$ cat src/rtl/div5_word_serializer.sv
// Parallel-to-serial framer feeding the divisible-by-5 FSM, MSB first.
// Optional back-to-back framing: DIV5_SER_BACK2BACK_EN.
module div5_word_serializer #(
  parameter int WIDTH = 8,
  parameter int CNT_W = $clog2(WIDTH)
) (
  input  logic             clk,
  input  logic             reset,
  input  logic [WIDTH-1:0] in_data,
  input  logic             in_valid,
  output logic             in_ready,
  output logic             bit_out,
  output logic             bit_valid,
  output logic             frame_start,
  output logic             frame_end,
  output logic             busy
);

  typedef enum logic {
    IDLE,
    SHIFT
  } state_t;

  localparam logic [CNT_W-1:0] LAST = CNT_W'(WIDTH - 1);

  state_t           state, state_n;
  logic [WIDTH-1:0] shreg, shreg_n;
  logic [CNT_W-1:0] cnt, cnt_n;
  logic             last;
  logic             hs;

  assign busy        = (state == SHIFT);
  assign last        = busy && (cnt == '0);
  assign bit_valid   = busy;
  assign frame_start = busy && (cnt == LAST);
  assign frame_end   = last;
  assign bit_out     = busy && shreg[WIDTH-1];

  // in_ready is forced low for as long as reset is held
`ifdef DIV5_SER_BACK2BACK_EN
  assign in_ready = reset && ((state == IDLE) || last);
`else
  assign in_ready = reset && (state == IDLE);
`endif

  assign hs = in_valid && in_ready;

  always_ff @(posedge clk or negedge reset) begin
    if (!reset) begin
      state <= IDLE;
      shreg <= '0;
      cnt   <= '0;
    end else begin
      state <= state_n;
      shreg <= shreg_n;
      cnt   <= cnt_n;
    end
  end

  always_comb begin
    state_n = state;
    shreg_n = shreg;
    cnt_n   = cnt;
    unique case (state)
      IDLE: begin
        if (hs) begin
          shreg_n = in_data;
          cnt_n   = LAST;
          state_n = SHIFT;
        end
      end
      SHIFT: begin
        if (last) begin
          if (hs) begin
            shreg_n = in_data;
            cnt_n   = LAST;
          end else begin
            state_n = IDLE;
          end
        end else begin
          shreg_n = {shreg[WIDTH-2:0], 1'b0};
          cnt_n   = cnt - 1'b1;
        end
      end
      default: state_n = IDLE;
    endcase
  end

endmodule

$ cat config.mk
export PLATFORM = asap7
export DESIGN_NAME = div5_word_serializer
export DESIGN_NICKNAME = d
export VERILOG_FILES = /design/src/rtl/div5_word_serializer.sv
export SDC_FILE = /design/constraint.sdc
export NUM_CORES = 1
export LEC_CHECK = 0
export ABC_AREA = 1
export BUFFER_PORTS_ARGS = -buffer_cell BUFx2_ASAP7_75t_R
export CAP_MARGIN = 20
export CORE_MARGIN = 0.75
export CORE_UTILIZATION = 59
export CORNER = TC
export DETAILED_ROUTE_END_ITERATION = 8
export GPL_ROUTABILITY_DRIVEN = 0
export PLACE_DENSITY_LB_ADDON = 0.25
export SLEW_MARGIN = 0
export SYNTH_ARGS = -nofsm -noshare
export SYNTH_HDL_FRONTEND = slang
export SYNTH_SLANG_ARGS = --single-unit
export TNS_END_PERCENT = 50
$ cat constraint.sdc
# times in ps, capacitances in fF
create_clock -name clk -period 520 [get_ports clk]
set_input_delay 104 -clock clk [delete_from_list [all_inputs] [get_ports clk]]
set_output_delay 104 -clock clk [all_outputs]
set_load 1 [all_outputs]
$ cat asap7_excerpts/config.mk
# Excerpt of asap7/config.mk
# The design's config.mk overrides what is set with ?=.
export DONT_USE_CELLS          = *x1p*_ASAP7* *xp*_ASAP7*
export DONT_USE_CELLS          += SDF* ICG*
export IO_PLACER_H             ?= M4
export IO_PLACER_V             ?= M5
export PLACE_DENSITY ?= 0.60
export MIN_ROUTING_LAYER       ?= M2
export MIN_CLK_ROUTING_LAYER   ?= M4
export MAX_ROUTING_LAYER       ?= M7
$ cat asap7_excerpts/tech.lef
# Excerpt of asap7/lef/asap7_tech_1x_201209.lef
LAYER M1
  TYPE ROUTING ;
  DIRECTION VERTICAL ;
  PITCH 0.036 ;
  WIDTH 0.018 ;
END M1
LAYER M2
  TYPE ROUTING ;
  DIRECTION HORIZONTAL ;
  WIDTH 0.018 ;
  PITCH 0.045 0.036 ;
END M2
LAYER M3
  TYPE ROUTING ;
  DIRECTION VERTICAL ;
  PITCH 0.036 ;
  WIDTH 0.018 ;
END M3
LAYER M4
  TYPE ROUTING ;
  DIRECTION HORIZONTAL ;
  PITCH 0.048 ;
  WIDTH 0.024 ;
END M4
LAYER M5
  TYPE ROUTING ;
  DIRECTION VERTICAL ;
  PITCH 0.048 ;
  WIDTH 0.024 ;
END M5
LAYER M6
  TYPE ROUTING ;
  DIRECTION HORIZONTAL ;
  PITCH 0.064 ;
  WIDTH 0.032 ;
END M6
LAYER M7
  TYPE ROUTING ;
  DIRECTION VERTICAL ;
  PITCH 0.064 ;
  WIDTH 0.032 ;
  TYPE ROUTING ;
  DIRECTION VERTICAL ;
END M7
# Excerpt of asap7/lef/asap7sc7p5t_28_R_1x_220121a.lef
SITE asap7sc7p5t
  CLASS CORE ;
  SIZE 0.054 BY 0.270 ;
END asap7sc7p5t
$ cat asap7_excerpts/setRC.tcl
# Excerpt of asap7/setRC.tcl
# Resistance in kohm and capacitance in fF, per um of wire. Final timing uses extracted values instead.
set_layer_rc -layer M2 -resistance 4.62311E-02 -capacitance 1.84542E-01
set_layer_rc -layer M3 -resistance 3.63251E-02 -capacitance 1.53955E-01
set_layer_rc -layer M4 -resistance 2.03083E-02 -capacitance 1.89434E-01
set_layer_rc -layer M5 -resistance 1.93005E-02 -capacitance 1.71593E-01
set_layer_rc -layer M6 -resistance 1.18619E-02 -capacitance 1.76146E-01
set_layer_rc -layer M7 -resistance 1.25311E-02 -capacitance 1.47030E-01
set_wire_rc -signal -resistance 3.23151E-02 -capacitance 1.73323E-01
set_wire_rc -clock -resistance 5.13971E-02 -capacitance 1.44549E-01
$ cat asap7_excerpts/cells.lib
/* An excerpt, not the whole library; the values are those that the flow read. Cells: for some kinds
   of gate, the type with the most total area after synthesis (run 1). Some cells of the worst setup
   path after layout (run 1) are included. Delay tables are given for some arcs of that path, cut to
   the rows and columns near its slews and loads. Further tables are examples, with their first few
   index points only. All files have the units and conditions of the first. Everything else is left
   out. */
/* asap7/lib/NLDM/asap7sc7p5t_INVBUF_RVT_TT_nldm_220122.lib.gz */
library (asap7sc7p5t_INVBUF_RVT_TT_nldm_211120) {
  delay_model : table_lookup;
  capacitive_load_unit (1,ff);
  leakage_power_unit : "1pW";
  time_unit : "1ps";
  voltage_unit : "1V";
  input_threshold_pct_fall : 50;
  input_threshold_pct_rise : 50;
  nom_temperature : 25;
  nom_voltage : 0.7;
  output_threshold_pct_fall : 50;
  output_threshold_pct_rise : 50;
  slew_lower_threshold_pct_fall : 10;
  slew_lower_threshold_pct_rise : 10;
  slew_upper_threshold_pct_fall : 90;
  slew_upper_threshold_pct_rise : 90;
  operating_conditions (PVT_0P7V_25C) {
    process : 1;
    temperature : 25;
    voltage : 0.7;
  }
  lu_table_template (delay_template_7x7_x1) {
    variable_1 : input_net_transition;
    variable_2 : total_output_net_capacitance;
  }
  cell (INVx1_ASAP7_75t_R) {
    area : 0.04374;
    pin (Y) {
      direction : output;
      function : "!A";
      max_capacitance : 46.08;
      timing () {
        related_pin : "A";
        timing_sense : negative_unate;
        timing_type : combinational;
        cell_fall (delay_template_7x7_x1) {
          index_1 ("80, 160");
          index_2 ("0.72, 1.44, 2.88, 5.76");
          values ( \
            "17.3575, 23.7179, 33.1966, 47.1425", \
            "22.5185, 31.2389, 44.3655, 63.7283" \
          );
        }
      }
    }
    pin (A) {
      direction : input;
      capacitance : 0.619928;
      rise_capacitance : 0.619928;
      fall_capacitance : 0.619647;
    }
  }
}
/* asap7/lib/NLDM/asap7sc7p5t_OA_RVT_TT_nldm_211120.lib.gz */
library (asap7sc7p5t_OA_RVT_TT_nldm_211120) {
  power_lut_template (power_template_7x7_x1) {
    variable_1 : input_transition_time;
    variable_2 : total_output_net_capacitance;
  }
  cell (OAI21x1_ASAP7_75t_R) {
    area : 0.11664;
    leakage_power () {
      value : 140.085;
    }
    pin (Y) {
      direction : output;
      function : "(!A1 * !A2) + (!B)";
      max_capacitance : 46.08;
      internal_power () {
        related_pin : "B";
        when : "(!A1 * A2)";
        rise_power (power_template_7x7_x1) {
          index_1 ("5, 10, 20");
          index_2 ("0.72, 1.44, 2.88");
          values ( \
            "0.340016, 0.343668, 0.349536", \
            "0.330112, 0.336726, 0.33913", \
            "0.325808, 0.327741, 0.335366" \
          );
        }
      }
    }
    pin (A1) {
      direction : input;
      capacitance : 1.1124;
      rise_capacitance : 1.1124;
      fall_capacitance : 1.09705;
    }
    pin (A2) {
      direction : input;
      capacitance : 0.952497;
      rise_capacitance : 0.952497;
      fall_capacitance : 0.952422;
    }
    pin (B) {
      direction : input;
      capacitance : 1.25069;
      rise_capacitance : 1.24855;
      fall_capacitance : 1.25069;
    }
  }
}
/* asap7/lib/NLDM/asap7sc7p5t_SEQ_RVT_TT_nldm_220123.lib */
library (asap7sc7p5t_SEQ_RVT_TT_nldm_220123) {
  lu_table_template (delay_template_7x7) {
    variable_1 : input_net_transition;
    variable_2 : total_output_net_capacitance;
  }
  power_lut_template (passive_power_template_7x1) {
    variable_1 : input_transition_time;
  }
  cell (DFFASRHQNx1_ASAP7_75t_R) {
    area : 0.37908;
    leakage_power () {
      value : 288.555;
    }
    pin (QN) {
      direction : output;
      function : "IQN";
      max_capacitance : 46.08;
      timing () {
        related_pin : "CLK";
        timing_sense : non_unate;
        timing_type : rising_edge;
        cell_rise (delay_template_7x7) {
          index_1 ("20, 40");
          index_2 ("5.76, 11.52, 23.04");
          values ( \
            "84.197, 108.496, 154.343", \
            "89.7751, 114.05, 160.054" \
          );
        }
      }
    }
    pin (CLK) {
      direction : input;
      capacitance : 0.462899;
      rise_capacitance : 0.462899;
      fall_capacitance : 0.461096;
      internal_power () {
        when : "(!D * !RESETN * !SETN * !QN)";
        rise_power (passive_power_template_7x1) {
          index_1 ("5, 10, 20");
          values ( \
            "0.267014, 0.264108, 0.259228" \
          );
        }
      }
    }
    pin (D) {
      direction : input;
      capacitance : 0.561679;
      rise_capacitance : 0.561679;
      fall_capacitance : 0.558755;
    }
    pin (RESETN) {
      direction : input;
      capacitance : 0.73979;
      rise_capacitance : 0.73979;
      fall_capacitance : 0.737324;
    }
    pin (SETN) {
      direction : input;
      capacitance : 1.07945;
      rise_capacitance : 1.07724;
      fall_capacitance : 1.07945;
    }
    ff (IQN,IQNN) {
      clear : "!SETN";
      clocked_on : "CLK";
      next_state : "!D";
      preset : "!RESETN";
    }
  }
}
/* asap7/lib/NLDM/asap7sc7p5t_SIMPLE_RVT_TT_nldm_211120.lib.gz */
library (asap7sc7p5t_SIMPLE_RVT_TT_nldm_211120) {
  lu_table_template (delay_template_7x7_x1) {
    variable_1 : input_net_transition;
    variable_2 : total_output_net_capacitance;
  }
  cell (NAND2x1_ASAP7_75t_R) {
    area : 0.08748;
    pin (Y) {
      direction : output;
      function : "(!A) + (!B)";
      max_capacitance : 46.08;
      timing () {
        related_pin : "A";
        timing_sense : negative_unate;
        timing_type : combinational;
        cell_rise (delay_template_7x7_x1) {
          index_1 ("20, 40, 80, 160");
          index_2 ("1.44, 2.88");
          values ( \
            "18.7545, 24.5881", \
            "25.3203, 32.1452", \
            "34.8475, 43.9521", \
            "48.1528, 60.5689" \
          );
        }
      }
    }
    pin (A) {
      direction : input;
      capacitance : 0.990183;
      rise_capacitance : 0.990183;
      fall_capacitance : 0.953971;
    }
    pin (B) {
      direction : input;
      capacitance : 0.990331;
      rise_capacitance : 0.988843;
      fall_capacitance : 0.990331;
    }
  }
  cell (NAND3x1_ASAP7_75t_R) {
    area : 0.16038;
    leakage_power () {
      value : 116.986;
    }
    pin (Y) {
      direction : output;
      function : "(!A) + (!B) + (!C)";
      max_capacitance : 46.08;
    }
    pin (A) {
      direction : input;
      capacitance : 1.29358;
      rise_capacitance : 1.29249;
      fall_capacitance : 1.29358;
    }
    pin (B) {
      direction : input;
      capacitance : 1.26033;
      rise_capacitance : 1.26033;
      fall_capacitance : 1.20717;
    }
    pin (C) {
      direction : input;
      capacitance : 1.208;
      rise_capacitance : 1.208;
      fall_capacitance : 1.14982;
    }
  }
  cell (NOR2x1_ASAP7_75t_R) {
    area : 0.08748;
    leakage_power () {
      value : 82.0628;
    }
    pin (Y) {
      direction : output;
      function : "(!A * !B)";
      max_capacitance : 46.08;
      timing () {
        related_pin : "B";
        timing_sense : negative_unate;
        timing_type : combinational;
        cell_fall (delay_template_7x7_x1) {
          index_1 ("20, 40");
          index_2 ("0.72, 1.44");
          values ( \
            "11.6821, 14.8341", \
            "15.2783, 19.5744" \
          );
        }
      }
    }
    pin (A) {
      direction : input;
      capacitance : 1.00136;
      rise_capacitance : 0.963743;
      fall_capacitance : 1.00136;
    }
    pin (B) {
      direction : input;
      capacitance : 1.01718;
      rise_capacitance : 1.01718;
      fall_capacitance : 1.01471;
    }
  }
}
After elaboration in Yosys (flattened, before gate mapping)

Cells that the tools add are included.

Bitwise gates (word level): 1
Eq/ne operators: 1
Reductions and logical operators: 6
Add/subtract/negate cells: 1
Muxes and demuxes: 9

Operator list:

| cell                  | number |
|---|---|
| $mux W8               | 2 |
| $pmux W8 S2           | 1 |
| $mux W3               | 2 |
| $pmux W3 S2           | 1 |
| $logic_and A1 B1 Y1   | 5 |
| $eq A3 B3 Y1 const B  | 1 |
| $logic_not A3 Y1      | 1 |
| $sub A3 B1 Y3 const B | 1 |
| $mux W1               | 2 |
| $pmux W1 S2           | 1 |
| $not A1 Y1            | 1 |

Logic and storage cells: 21
Register bits after elaboration: 12

Depth between registers and ports, before layout

Gate-level depths: netlist (run 1).

Word-level depth: 6
Depth in mapped cells: 5
Depth with buffers taken out: 4

Worst setup path after synthesis (run 1)

Ideal clock, no wire load.

Path type: reg2out
Start: reg cnt[0]
End: out frame_end
Data required time: 416.0 ps
Path slack: 278.5 ps
Path buffers: 0
Data arrival time: 137.5 ps
Stages on the path, launching flop included: 4
Path through: DFFASRHQNx1 > AND2x2 > NAND2x1 > NOR2x1

Word-level cells in the longest chain between the ends: 2

RTL lines:

| what                   | RTL line | RTL |
|---|---|---|
| start, declared        | 28       | `logic [CNT_W-1:0] cnt, cnt_n;` |
| start signal, assigned | 56       | `cnt <= cnt_n;` |
| $logic_not A3 Y1       | 33       | `assign last = busy && (cnt == '0);` |
| $logic_and A1 B1 Y1    | 33       |  |
| end, declared          | 15       | `output logic frame_end,` |

Every way passes these cells.

Final worst setup path (run 1)

Start: reg state, in the netlist bit_valid
End: out frame_end

Word-level cells in the longest chain between the ends: 1

RTL lines:

| what                   | RTL line | RTL |
|---|---|---|
| start, declared        | 26       | `state_t state, state_n;` |
| start signal, assigned | 54       | `state <= state_n;` |
| $logic_and A1 B1 Y1    | 33       |  |

Every way passes these cells.

Use of the excerpt's cells after synthesis (run 1)

Instances and area:

| cell type        | number | area of all instances (um^2) |
|---|---|---|
| DFFASRHQNx1      | 12     | 4.549 |
| OAI21x1          | 15     | 1.750 |
| NAND3x1          | 7      | 1.123 |
| NOR2x1           | 12     | 1.050 |
| INVx1            | 19     | 0.831 |
| NAND2x1          | 8      | 0.700 |
| other types (13) | 18     | 2.260 |
| all cells        | 91     | 12.262 |

Cell delays on the worst setup path of the routed design (run 1)

Loads are pin plus wire capacitance. Wire resistance can move a delay away from a plain table lookup.

Path type: reg2out
Launch clock arrival: 41.4 ps

Arc by arc:

| cell type   | pins      | transitions  | wire delay to the input (ps) | input transition (ps) | fanout | output load (fF) | cell delay (ps) |
|---|---|---|---|---|---|---|---|
| DFFASRHQNx1 | CLK to QN | rise to rise | 0.0                          | 22.6                  | 8      | 10.63            | 105.0 |
| INVx1       | A to Y    | rise to fall | 1.3                          | 108.7                 | 4      | 2.80             | 36.5 |
| NAND2x1     | A to Y    | fall to rise | 0.2                          | 42.7                  | 2      | 1.69             | 27.2 |
| NOR2x1      | B to Y    | rise to fall | 0.1                          | 28.5                  | 1      | 0.58             | 12.5 |
| BUFx2       | A to Y    | fall to fall | 0.0                          | 14.7                  | 1      | 1.09             | 21.1 |

Data arrival time: 245.4 ps
Data required time: 416.0 ps
Path slack: 170.6 ps

==> results of run 1 <==
per-stage QoR:
stage,hold slack (ps),utilization (%)
floorplan,63.8,-
global placement,66.0,73.2
detailed placement,67.9,73.2
CTS,61.9,75.2
global route,61.7,75.2
finish,60.9,75.2
layer usage:
| metal | vias to the layer above | track usage (%) |
|---|---|---|
| M1 | 321 | - |
| M2 | 413 | 14.7 |
| M3 | 30 | 14.0 |
| M4 | 13 | 2.90 |
| M5 | 0 | 4.64 |
| M6 | 0 | 0 |
| M7 | - | 0 |
critical path, delay by kind of cell, from the launching register on:
family	cells	cell delay, ps
buf+inv	2	58
simple gates	2	40
flops	1	105
final cells by class:
cell class / count / area [um^2]
inverter: 19 / 0.831
tap: 32 / 0.933
fill: 108 / 4.86
multi-input combinational: 55 / 6.34
sequential: 12 / 4.55
tie: 12 / 0.525
clock buffer: 4 / 0.394
timing repair buffer: 16 / 1.17
cell usage in the layout, fill, tap and decap left out, types with 2 or more instances in the layout:
cell / count
OAI21x1: 15
INVx1: 19
NAND3x1: 7
AND2x2: 2
NAND2x1: 8
NOR2x1: 12
DFFASRHQNx1: 12
BUFx2: 19
TIEHIx1: 12
AOI21x1: 3
NOR2x2: 2
registers in the layout, indices dropped and copies added, names as in the netlist:
register   count
bit_valid      1
cnt            3
shreg          8
kinds of logic after synthesis:
| family | share of synthesized area [%] |
|---|---|
| AO/OA/AOI/OAI | 20.1 |
| AND/OR/NAND/NOR | 30.3 |
| other | 0.357 |
| flip-flops | 37.1 |
| buffers and inverters | 10.8 |
| XOR/XNOR | 1.31 |
path summary, 6_finish.rpt:
kind / endpoint / slack, ps / cells after the start
min in group clk: shreg[0] / 68 / 1
worst max register to register: shreg[3] / 238 / 4
worst min-delay path: shreg[1] / 61 / 1
worst max-delay path: frame_end / 171 / 4
max in group asynchronous: shreg[7] / 436 / 1
worst min register to register: shreg[0] / 68 / 1
report_power, final:
| group | internal (mW) | switching (mW) |
|---|---|---|
| Clock | 0.0123 | 0.00932 |
| Combinational | 0.0410 | 0.0709 |
| Sequential | 0.0490 | 0.0185 |
| Total | 0.102 | 0.0987 |
==> metrics, run 1 <==
Die Wd=6.06 um; synthesis warning total=1; WL M3=about 90 um; pre-CTS setup slack=about 220 ps; Detailed Routing Iterations Pass 1=3; Final min period=roughly 350 ps; number of global-route vias before repair=785; synthesis-to-layout area growth=20.2%; grt total ovfl=0; Hold Buf Count CTS=0; Worst VDD drop=around 0.0047 V; H-tree lvl count=1; Yosys cell types=19; worst r2r src=bit_valid; outcome=complete, no violations; # Post-CTS Setup Buffers=0; Die ar.=~37 um^2; cts repair resizes=0; final period utilization=67.2%; first-pass GRT wire length=between 300 and 400 um; Synth Cell Area=approximately 12 um^2; Max Cap Viol=0; worst stage delay on the critical path=~100 ps; Cell Pwr Density=13600 mW/mm^2; worst path cell trace=INVx1 > NAND2x1 > NOR2x1 > BUFx2; LEAKAGE=8.48 nW; height of the die=between 6 and 7 um; Skew-Pair Late Insertion Delay=around 42 ps; Slew @ Worst Pin=around 120 ps; syn_area_per_cell=0.135 um^2; CP Max Fanout=8; Total Routing Usage GR=under 10%; Iter 0 DRT Violations=2; DP Cell Count=approximately 150; WL M2=64 um; Total Power=0.201 mW; sequential share of the synthesized area=a little under two fifths; total number of vias=roughly 780; Clock Skew=between 2 and 3 ps; crit path kind=reg -> out; vias per cell=~5.2; Worst slew margin=62.0%; CP startpoint=bit_valid; critical path's slowest cell=DFFASRHQNx1; Critical Path RT=416 ps; antenna cells=0; fin. max-slew vios=0; clock slew at reported path FFs=23 ps; Mapped Cells=between 90 and 100; Initial Util=between 60 and 70%; largest net degree at the start of global routing=19; Post-Route WL=approximately 180 um; endpoints failing setup=0; nets=between 100 and 150; Synth top area share=37.1%; leading cell type by number of instances after synthesis=INVx1; FMAX=roughly 2900 MHz; DRC errors left=0; Max clock buf depth=2; Core Rows=16; Final Cell Area=~15 um^2; worst path arrival time=between 200 and 250 ps; fraction of layout cells with a size suffix above 1=22.9%; area leader, netlist=DFFASRHQNx1; CP startpoint kind=register; final setup margin=around 170 ps; unrepaired setup endpoints after global routing=false; Num CTS Buffers=3; top_reg_cell synth=DFFASRHQNx1; Post-synth top cells=INVx1, OAI21x1, DFFASRHQNx1, NOR2x1, NAND2x1; Core Area=slightly below 20 um^2; DRT antenna net count=0; IO Port Bufs=16; leading cell types by total area after synthesis=DFFASRHQNx1, OAI21x1, NAND3x1; fin cells=150; CTS tree=built; setup TNS=0 ps; FF+latch count, synth=12; DP HPWL=between 100 and 150 um; Root Buffer=BUFx2; worst min-delay path class=in -> async; M4 WL=around 13 um; Crit. End Element=primary output; count of final hold-check violations=0; asr flop ratio synth=100%; DP Area=roughly 14 um^2; top routing layer used=M5; clk sinks=12; IO Pins=17; wire per inst=1.21 um
No activity file was read; power rests on OpenSTA's default activity.
==> inputs of run 2 (changes only) <==
--- a/config.mk
+++ b/config.mk
@@ -9,7 +9,7 @@
 export BUFFER_PORTS_ARGS = -buffer_cell BUFx2_ASAP7_75t_R
 export CAP_MARGIN = 20
 export CORE_MARGIN = 0.75
-export CORE_UTILIZATION = 59
+export CORE_UTILIZATION = 55
 export CORNER = TC
 export DETAILED_ROUTE_END_ITERATION = 8
 export GPL_ROUTABILITY_DRIVEN = 0
==> constraint.sdc (replaced) <==
# times in ps, capacitances in fF
create_clock -name clk -period 330 [get_ports clk]
set_input_delay 66 -clock clk [delete_from_list [all_inputs] [get_ports clk]]
set_output_delay 66 -clock clk [all_outputs]
set_load 1 [all_outputs]
==> metrics, run 2 (synthesis gave the netlist of run 1 again) <==
total number of vias=812 (was 777); worst r2r src=bit_valid (unchanged); Clk pwr share=7.4% (was 10.8%); Core Rows=17 (was 16); Register-to-Register Path Depth=4 (unchanged); LEAKAGE=8.45 nW (was 8.48 nW); Cell Pwr Density=20800 mW/mm^2 (was 13600 mW/mm^2); WL M2=61 um (was 64 um); final period utilization=around 94%; clock slew at reported path FFs=21 ps (was 23 ps); register share of total power=34.5% (was 33.6%); Final min period=~310 ps; fin cells=153 (was 150); switch share=50.0% (was 49.1%); Die ar.=38.7 um^2 (was 36.7 um^2); nets=132 (was 130); Crit. End Element=primary output (unchanged); DP HPWL=150 um (was 139 um); IO Port Bufs=16 (unchanged); first-pass GRT wire length=334 um (was 316 um); number of global-route vias before repair=799 (was 785); count of final hold-check violations=0 (unchanged); Final Util=68.6% (was 75.2%); grt total ovfl=0 (unchanged); Comb pwr share=58.1% (was 55.7%); Hold Buf Count CTS=0 (unchanged); Total Power=0.308 mW (was 0.201 mW); DP Cell Count=150 (was 146); Root Buffer=BUFx2 (unchanged); worst path arrival time=243 ps (was 245 ps); Clock Skew=2.11 ps (was 2.75 ps); final setup margin=21.4 ps (was 171 ps); commonest non-fill, non-tap cells in the layout=INVx1, BUFx2, OAI21x1 (unchanged); clk sinks=12 (unchanged); Slew @ Worst Pin=121 ps (was 122 ps); crit path kind=reg -> out (unchanged); DRT antenna net count=0 (unchanged); Critical Path RT=264 ps (was 416 ps); Max clock buf depth=2 (unchanged); WL M3=96 um (was 92 um); Final Cell Area=14.8 um^2 (was 14.7 um^2); # Post-CTS Setup Buffers=0 (unchanged); height of the die=6.22 um (was 6.06 um); top routing layer used=M5 (unchanged); vias per cell=5.31 (was 5.18); Initial Util=56.9% (was 62.6%); FMAX=3240 MHz; Hold WS=41.5 ps (was 60.9 ps); H-tree lvl count=1 (unchanged); endpoints failing setup=0 (unchanged); reg-to-reg setup timing slack=55 ps (was 238 ps); setup TNS=0 ps (unchanged); max reg flops=8 (unchanged); unrepaired setup endpoints after global routing=false (unchanged); Max Cap Viol=0 (unchanged); FF-to-FF End=shreg[3] (unchanged); Post-Route WL=188 um (was 182 um); Core Area=21.6 um^2 (was 19.6 um^2); Fillers=119 (was 108); cts repair resizes=0 (unchanged); Largest Register=shreg (unchanged); Iter 0 DRT Violations=26 (was 2); DRC errors left=0 (unchanged); CTS tree=built (unchanged); wire per inst=1.23 um (was 1.21 um); M4 WL=25 um (was 13 um); Worst slew margin=62.3% (was 62.0%); IO Pins=17 (unchanged); CP startpoint kind=register (unchanged); Die Wd=6.22 um (was 6.06 um); synthesis-to-layout area growth=20.7% (was 20.2%); largest net degree at the start of global routing=19 (unchanged); outcome=complete, no violations (unchanged); Detailed Routing Iterations Pass 1=2 (was 3); Total Routing Usage GR=7.32% (was 7.31%); fin. max-slew vios=0 (unchanged); CP Max Fanout=8 (unchanged); DP Area=14.6 um^2 (was 14.3 um^2); Num CTS Buffers=3 (unchanged); Skew-Pair Late Insertion Delay=40 ps (was 42 ps); Worst VDD drop=0.00823 V (was 0.00467 V); Sw Pwr=0.154 mW (was 0.0987 mW); antenna cells=0 (unchanged); pre-CTS setup slack=56.9 ps (was 219 ps); Internal=0.154 mW (was 0.102 mW); worst min-delay path class=in -> async (unchanged); fraction of layout cells with a size suffix above 1=23.5% (was 22.9%)
run 2: cell count changes in the layout (fill, tap and decap cells not counted), sizes merged:
cell	change
BUF	+1
run 2: power groups by stage:
stage | Sequential, mW | Clock, mW | Combinational (mW)
floorplan | 0.0994 | 0 | 0.171
CTS | 0.106 | 0.0230 | 0.180
finish | 0.106 | 0.0228 | 0.179
global route | 0.108 | 0.0247 | 0.191
global placement | 0.107 | 0 | 0.177
detailed placement | 0.108 | 0 | 0.180
run 2: layer usage:
metal,up-vias,GRT usage (%)
M1,323,-
M2,421,15.9
M3,56,14.6
M4,12,2.69
M5,0,2.79
M6,0,0
M7,-,0
run 2: cell type report:
| class | count | area (um^2) | share of cell area [%] |
|---|---|---|---|
| Inverter | 19 | 0.831 | 5.62 |
| Tie cell | 12 | 0.525 | 3.55 |
| Clock buffer | 3 | 0.219 | 1.48 |
| Sequential cell | 12 | 4.55 | 30.7 |
| Multi-Input combinational cell | 55 | 6.34 | 42.9 |
| Tap cell | 34 | 0.991 | 6.70 |
| Timing Repair Buffer | 18 | 1.34 | 9.06 |
run 2: critical path: stages (launching register included):
cell         delay (ps)
DFFASRHQNx1         103
INVx1                37
NAND2x1              28
NOR2x1               13
BUFx2                22
run 2: worst max-delay path by stage:
stage | from | to | slack (ps) | cells past startpoint
floorplan | bit_valid | cnt[1] | 102 | 4
global placement | bit_valid | cnt[1] | 62 | 3
detailed placement | bit_valid | cnt[1] | 57 | 3
CTS | bit_valid | frame_end | 19 | 4
global route | bit_valid | frame_end | 9 | 4
finish | bit_valid | frame_end | 21 | 4
==> inputs of run 3 (changes only) <==
--- a/config.mk
+++ b/config.mk
@@ -5,11 +5,10 @@
 export SDC_FILE = /design/constraint.sdc
 export NUM_CORES = 1
 export LEC_CHECK = 0
-export ABC_AREA = 1
 export BUFFER_PORTS_ARGS = -buffer_cell BUFx2_ASAP7_75t_R
 export CAP_MARGIN = 20
 export CORE_MARGIN = 0.75
-export CORE_UTILIZATION = 55
+export CORE_UTILIZATION = 53
 export CORNER = TC
 export DETAILED_ROUTE_END_ITERATION = 8
 export GPL_ROUTABILITY_DRIVEN = 0
==> metrics, run 3 <==
Slew @ Worst Pin=85.4 ps (was 121 ps); Synth Cell Area=10.5 um^2 (was 12.3 um^2); Yosys cell types=23 (was 19); Detailed Routing Iterations Pass 1=2 (unchanged); worst min-delay path class=in -> async (unchanged); # Post-CTS Setup Buffers=0 (unchanged); Clock Skew=2.21 ps (was 2.11 ps); Die Wd=5.96 um (was 6.22 um); Iter 0 DRT Violations=13 (was 26); Core Rows=16 (was 17); Max clock buf depth=2 (unchanged); Post-synth top cells=DFFASRHQNx1, INVx1, AND4x1, AO221x1, OA21x2 (was INVx1, OAI21x1, DFFASRHQNx1, NOR2x1, NAND2x1); vias per cell=5.79 (was 5.31); top routing layer used=M5 (unchanged); most common cell after layout, fill and taps aside=BUFx2; height of the die=5.96 um (was 6.22 um); CTS tree=built (unchanged); count of final hold-check violations=0 (unchanged); fin. max-slew vios=0 (unchanged); Worst VDD drop=0.00492 V (was 0.00823 V); antenna cells=0 (unchanged); clock slew at reported path FFs=21 ps (about the same); Total Routing Usage GR=6.69% (was 7.32%); Compound-Gate Fraction of Synth Area=23.4% (was 20.1%); Root Buffer=BUFx2 (unchanged); FMAX=3480 MHz (was 3240 MHz); reg-to-reg setup timing slack=83 ps (was 55 ps); endpoints failing setup=0 (unchanged); Initial Util=55.1% (was 56.9%); Final Util=66.8% (was 68.6%); Worst slew margin=73.3% (was 62.3%); WL M3=87 um (was 96 um); synthesized-area fraction occupied by adder cells=0% (unchanged); leading cell type by number of instances after synthesis=DFFASRHQNx1 (was INVx1); synthesis-to-layout area growth=21.2% (was 20.7%); post-synthesis simple-gate area fraction=22.4% (was 30.3%); CP Max Fanout=8 (unchanged); outcome=complete, no violations (unchanged); crit path kind=reg -> out (unchanged); grt total ovfl=0 (unchanged); area leader, netlist=DFFASRHQNx1 (unchanged); max reg flops=8 (unchanged); first-pass GRT wire length=287 um (was 334 um); DRC errors left=0 (unchanged); unrepaired setup endpoints after global routing=false (unchanged); total number of vias=729 (was 812); Cell Pwr Density=19000 mW/mm^2 (was 20800 mW/mm^2); xor and xnor area share after synthesis=0% (was 1.31%); largest net degree at the start of global routing=20 (was 19); DP HPWL=125 um (was 150 um); number of global-route vias before repair=754 (was 799); Register-to-Register Path Depth=4 (unchanged); FF+latch count, synth=12 (unchanged); Final min period=288 ps (was 309 ps); Post-Route WL=172 um (was 188 um); H-tree lvl count=1 (unchanged); DRT antenna net count=0 (unchanged); syn_area_per_cell=0.155 um^2 (was 0.135 um^2); cts repair resizes=0 (unchanged); IO Pins=17 (unchanged); leading cell types by total area after synthesis=DFFASRHQNx1, AO221x1, AO31x2 (was DFFASRHQNx1, OAI21x1, NAND3x1); Num CTS Buffers=3 (unchanged); largest family of logic cells by synthesized area=compound AO/OA/AOI/OAI gates (was simple AND/OR/NAND/NOR gates); worst r2r src=bit_valid (unchanged); Mapped Cells=68 (was 91); Crit. End Element=primary output (unchanged); Total Power=0.242 mW (was 0.308 mW); clk sinks=12 (unchanged); FF-to-FF End=shreg[2] (was shreg[3]); worst path arrival time=222 ps (was 243 ps); top_reg_cell synth=DFFASRHQNx1 (unchanged); Synth top area share=43.2% (was 37.1%); nets=107 (was 132); Hold Buf Count CTS=0 (unchanged); Core Area=19.1 um^2 (was 21.6 um^2); synthesis warning total=1 (unchanged); commonest non-fill, non-tap cells in the layout=BUFx2, DFFASRHQNx1, TIEHIx1 (was INVx1, BUFx2, OAI21x1); Skew-Pair Late Insertion Delay=40 ps (about the same); CP startpoint kind=register (unchanged); Max Cap Viol=0 (unchanged); wire per inst=1.37 um (was 1.23 um); asr flop ratio synth=100% (unchanged); fraction of layout cells with a size suffix above 1=40.4% (was 23.5%); WL M2=60 um (was 61 um); IO Port Bufs=16 (unchanged); setup TNS=0 ps (unchanged); M4 WL=10 um (was 25 um); Die ar.=35.5 um^2 (was 38.7 um^2); sequential share of the synthesized area=43.2% (was 37.1%); final period utilization=87.2% (was 93.5%); Critical Path RT=264 ps (about the same); Largest Register=shreg (unchanged); LEAKAGE=7.67 nW (was 8.45 nW)
[run 3: changes by cell type in the layout (fill, tap and decap cells not counted), sizes merged, moves of 5 or more]
| cell | previous run | this run |
|---|---|---|
| AND4 | 0 | 5 |
| AO221 | 0 | 5 |
| OAI21 | 15 | 2 |
| NAND3 | 8 | 2 |
| NOR2 | 14 | 3 |
| INV | 19 | 10 |
[run 3: logic make-up (layout without fill, tap and decap cells)]
family | count (synthesis) | count (layout)
AND/OR/NAND/NOR | 22 | 22
AO/OA/AOI/OAI | 18 | 18
buffers and inverters | 15 | 30
flip-flops | 12 | 12
other | 1 | 12
[run 3: final cells by class]
class / instances / area [um^2]
clock buffer: 3 / 0.219
fill: 118 / 6.36
inverter: 10 / 0.467
multi-input combinational: 40 / 4.83
sequential: 12 / 4.55
tap: 32 / 0.933
tie: 12 / 0.525
timing repair buffer: 17 / 1.25
[run 3: per-layer routing]
metal / GRT usage (%) / vias to the layer above
M1: - / 275
M2: 13.1 / 398
M3: 12.9 / 38
M4: 1.97 / 18
M5: 5.13 / 0
M6: 0 / 0
M7: 0 / -
[run 3: worst max path at each step]
stage	start	end	slack (ps)	cells after the start
floorplan	bit_valid	frame_end	91	4
global placement	reset	shreg[3]	87	4
detailed placement	reset	shreg[2]	84	4
CTS	bit_valid	frame_end	42	4
global route	bit_valid	frame_end	36	4
finish	bit_valid	frame_end	42	4
[run 3: stage by stage]
stage	hold slack, ps	cells	instance area (um^2)	setup slack, ps
after CTS	29.4	126	12.8	42.1
after global placement	70.3	123	12.6	87.2
final	29.4	126	12.8	42.3
after global routing	30.2	126	12.8	36.2
after floorplan	44.8	79	11.0	90.9
after detailed placement	72.2	123	12.6	84.3
[run 3: critical path, cell delays in order, from the launching register on]
cell and delay, ps:
DFFASRHQNx1 83, INVx3 24, AND3x1 33, AND2x2 22, BUFx2 18
[run 3: power breakdown]
part	leakage [nW]	internal, mW	total, mW	switching (mW)
logic	5.32	0.0625	0.121	0.0586
clock network	0.205	0.00939	0.0227	0.0133
registers	2.14	0.0757	0.0983	0.0226
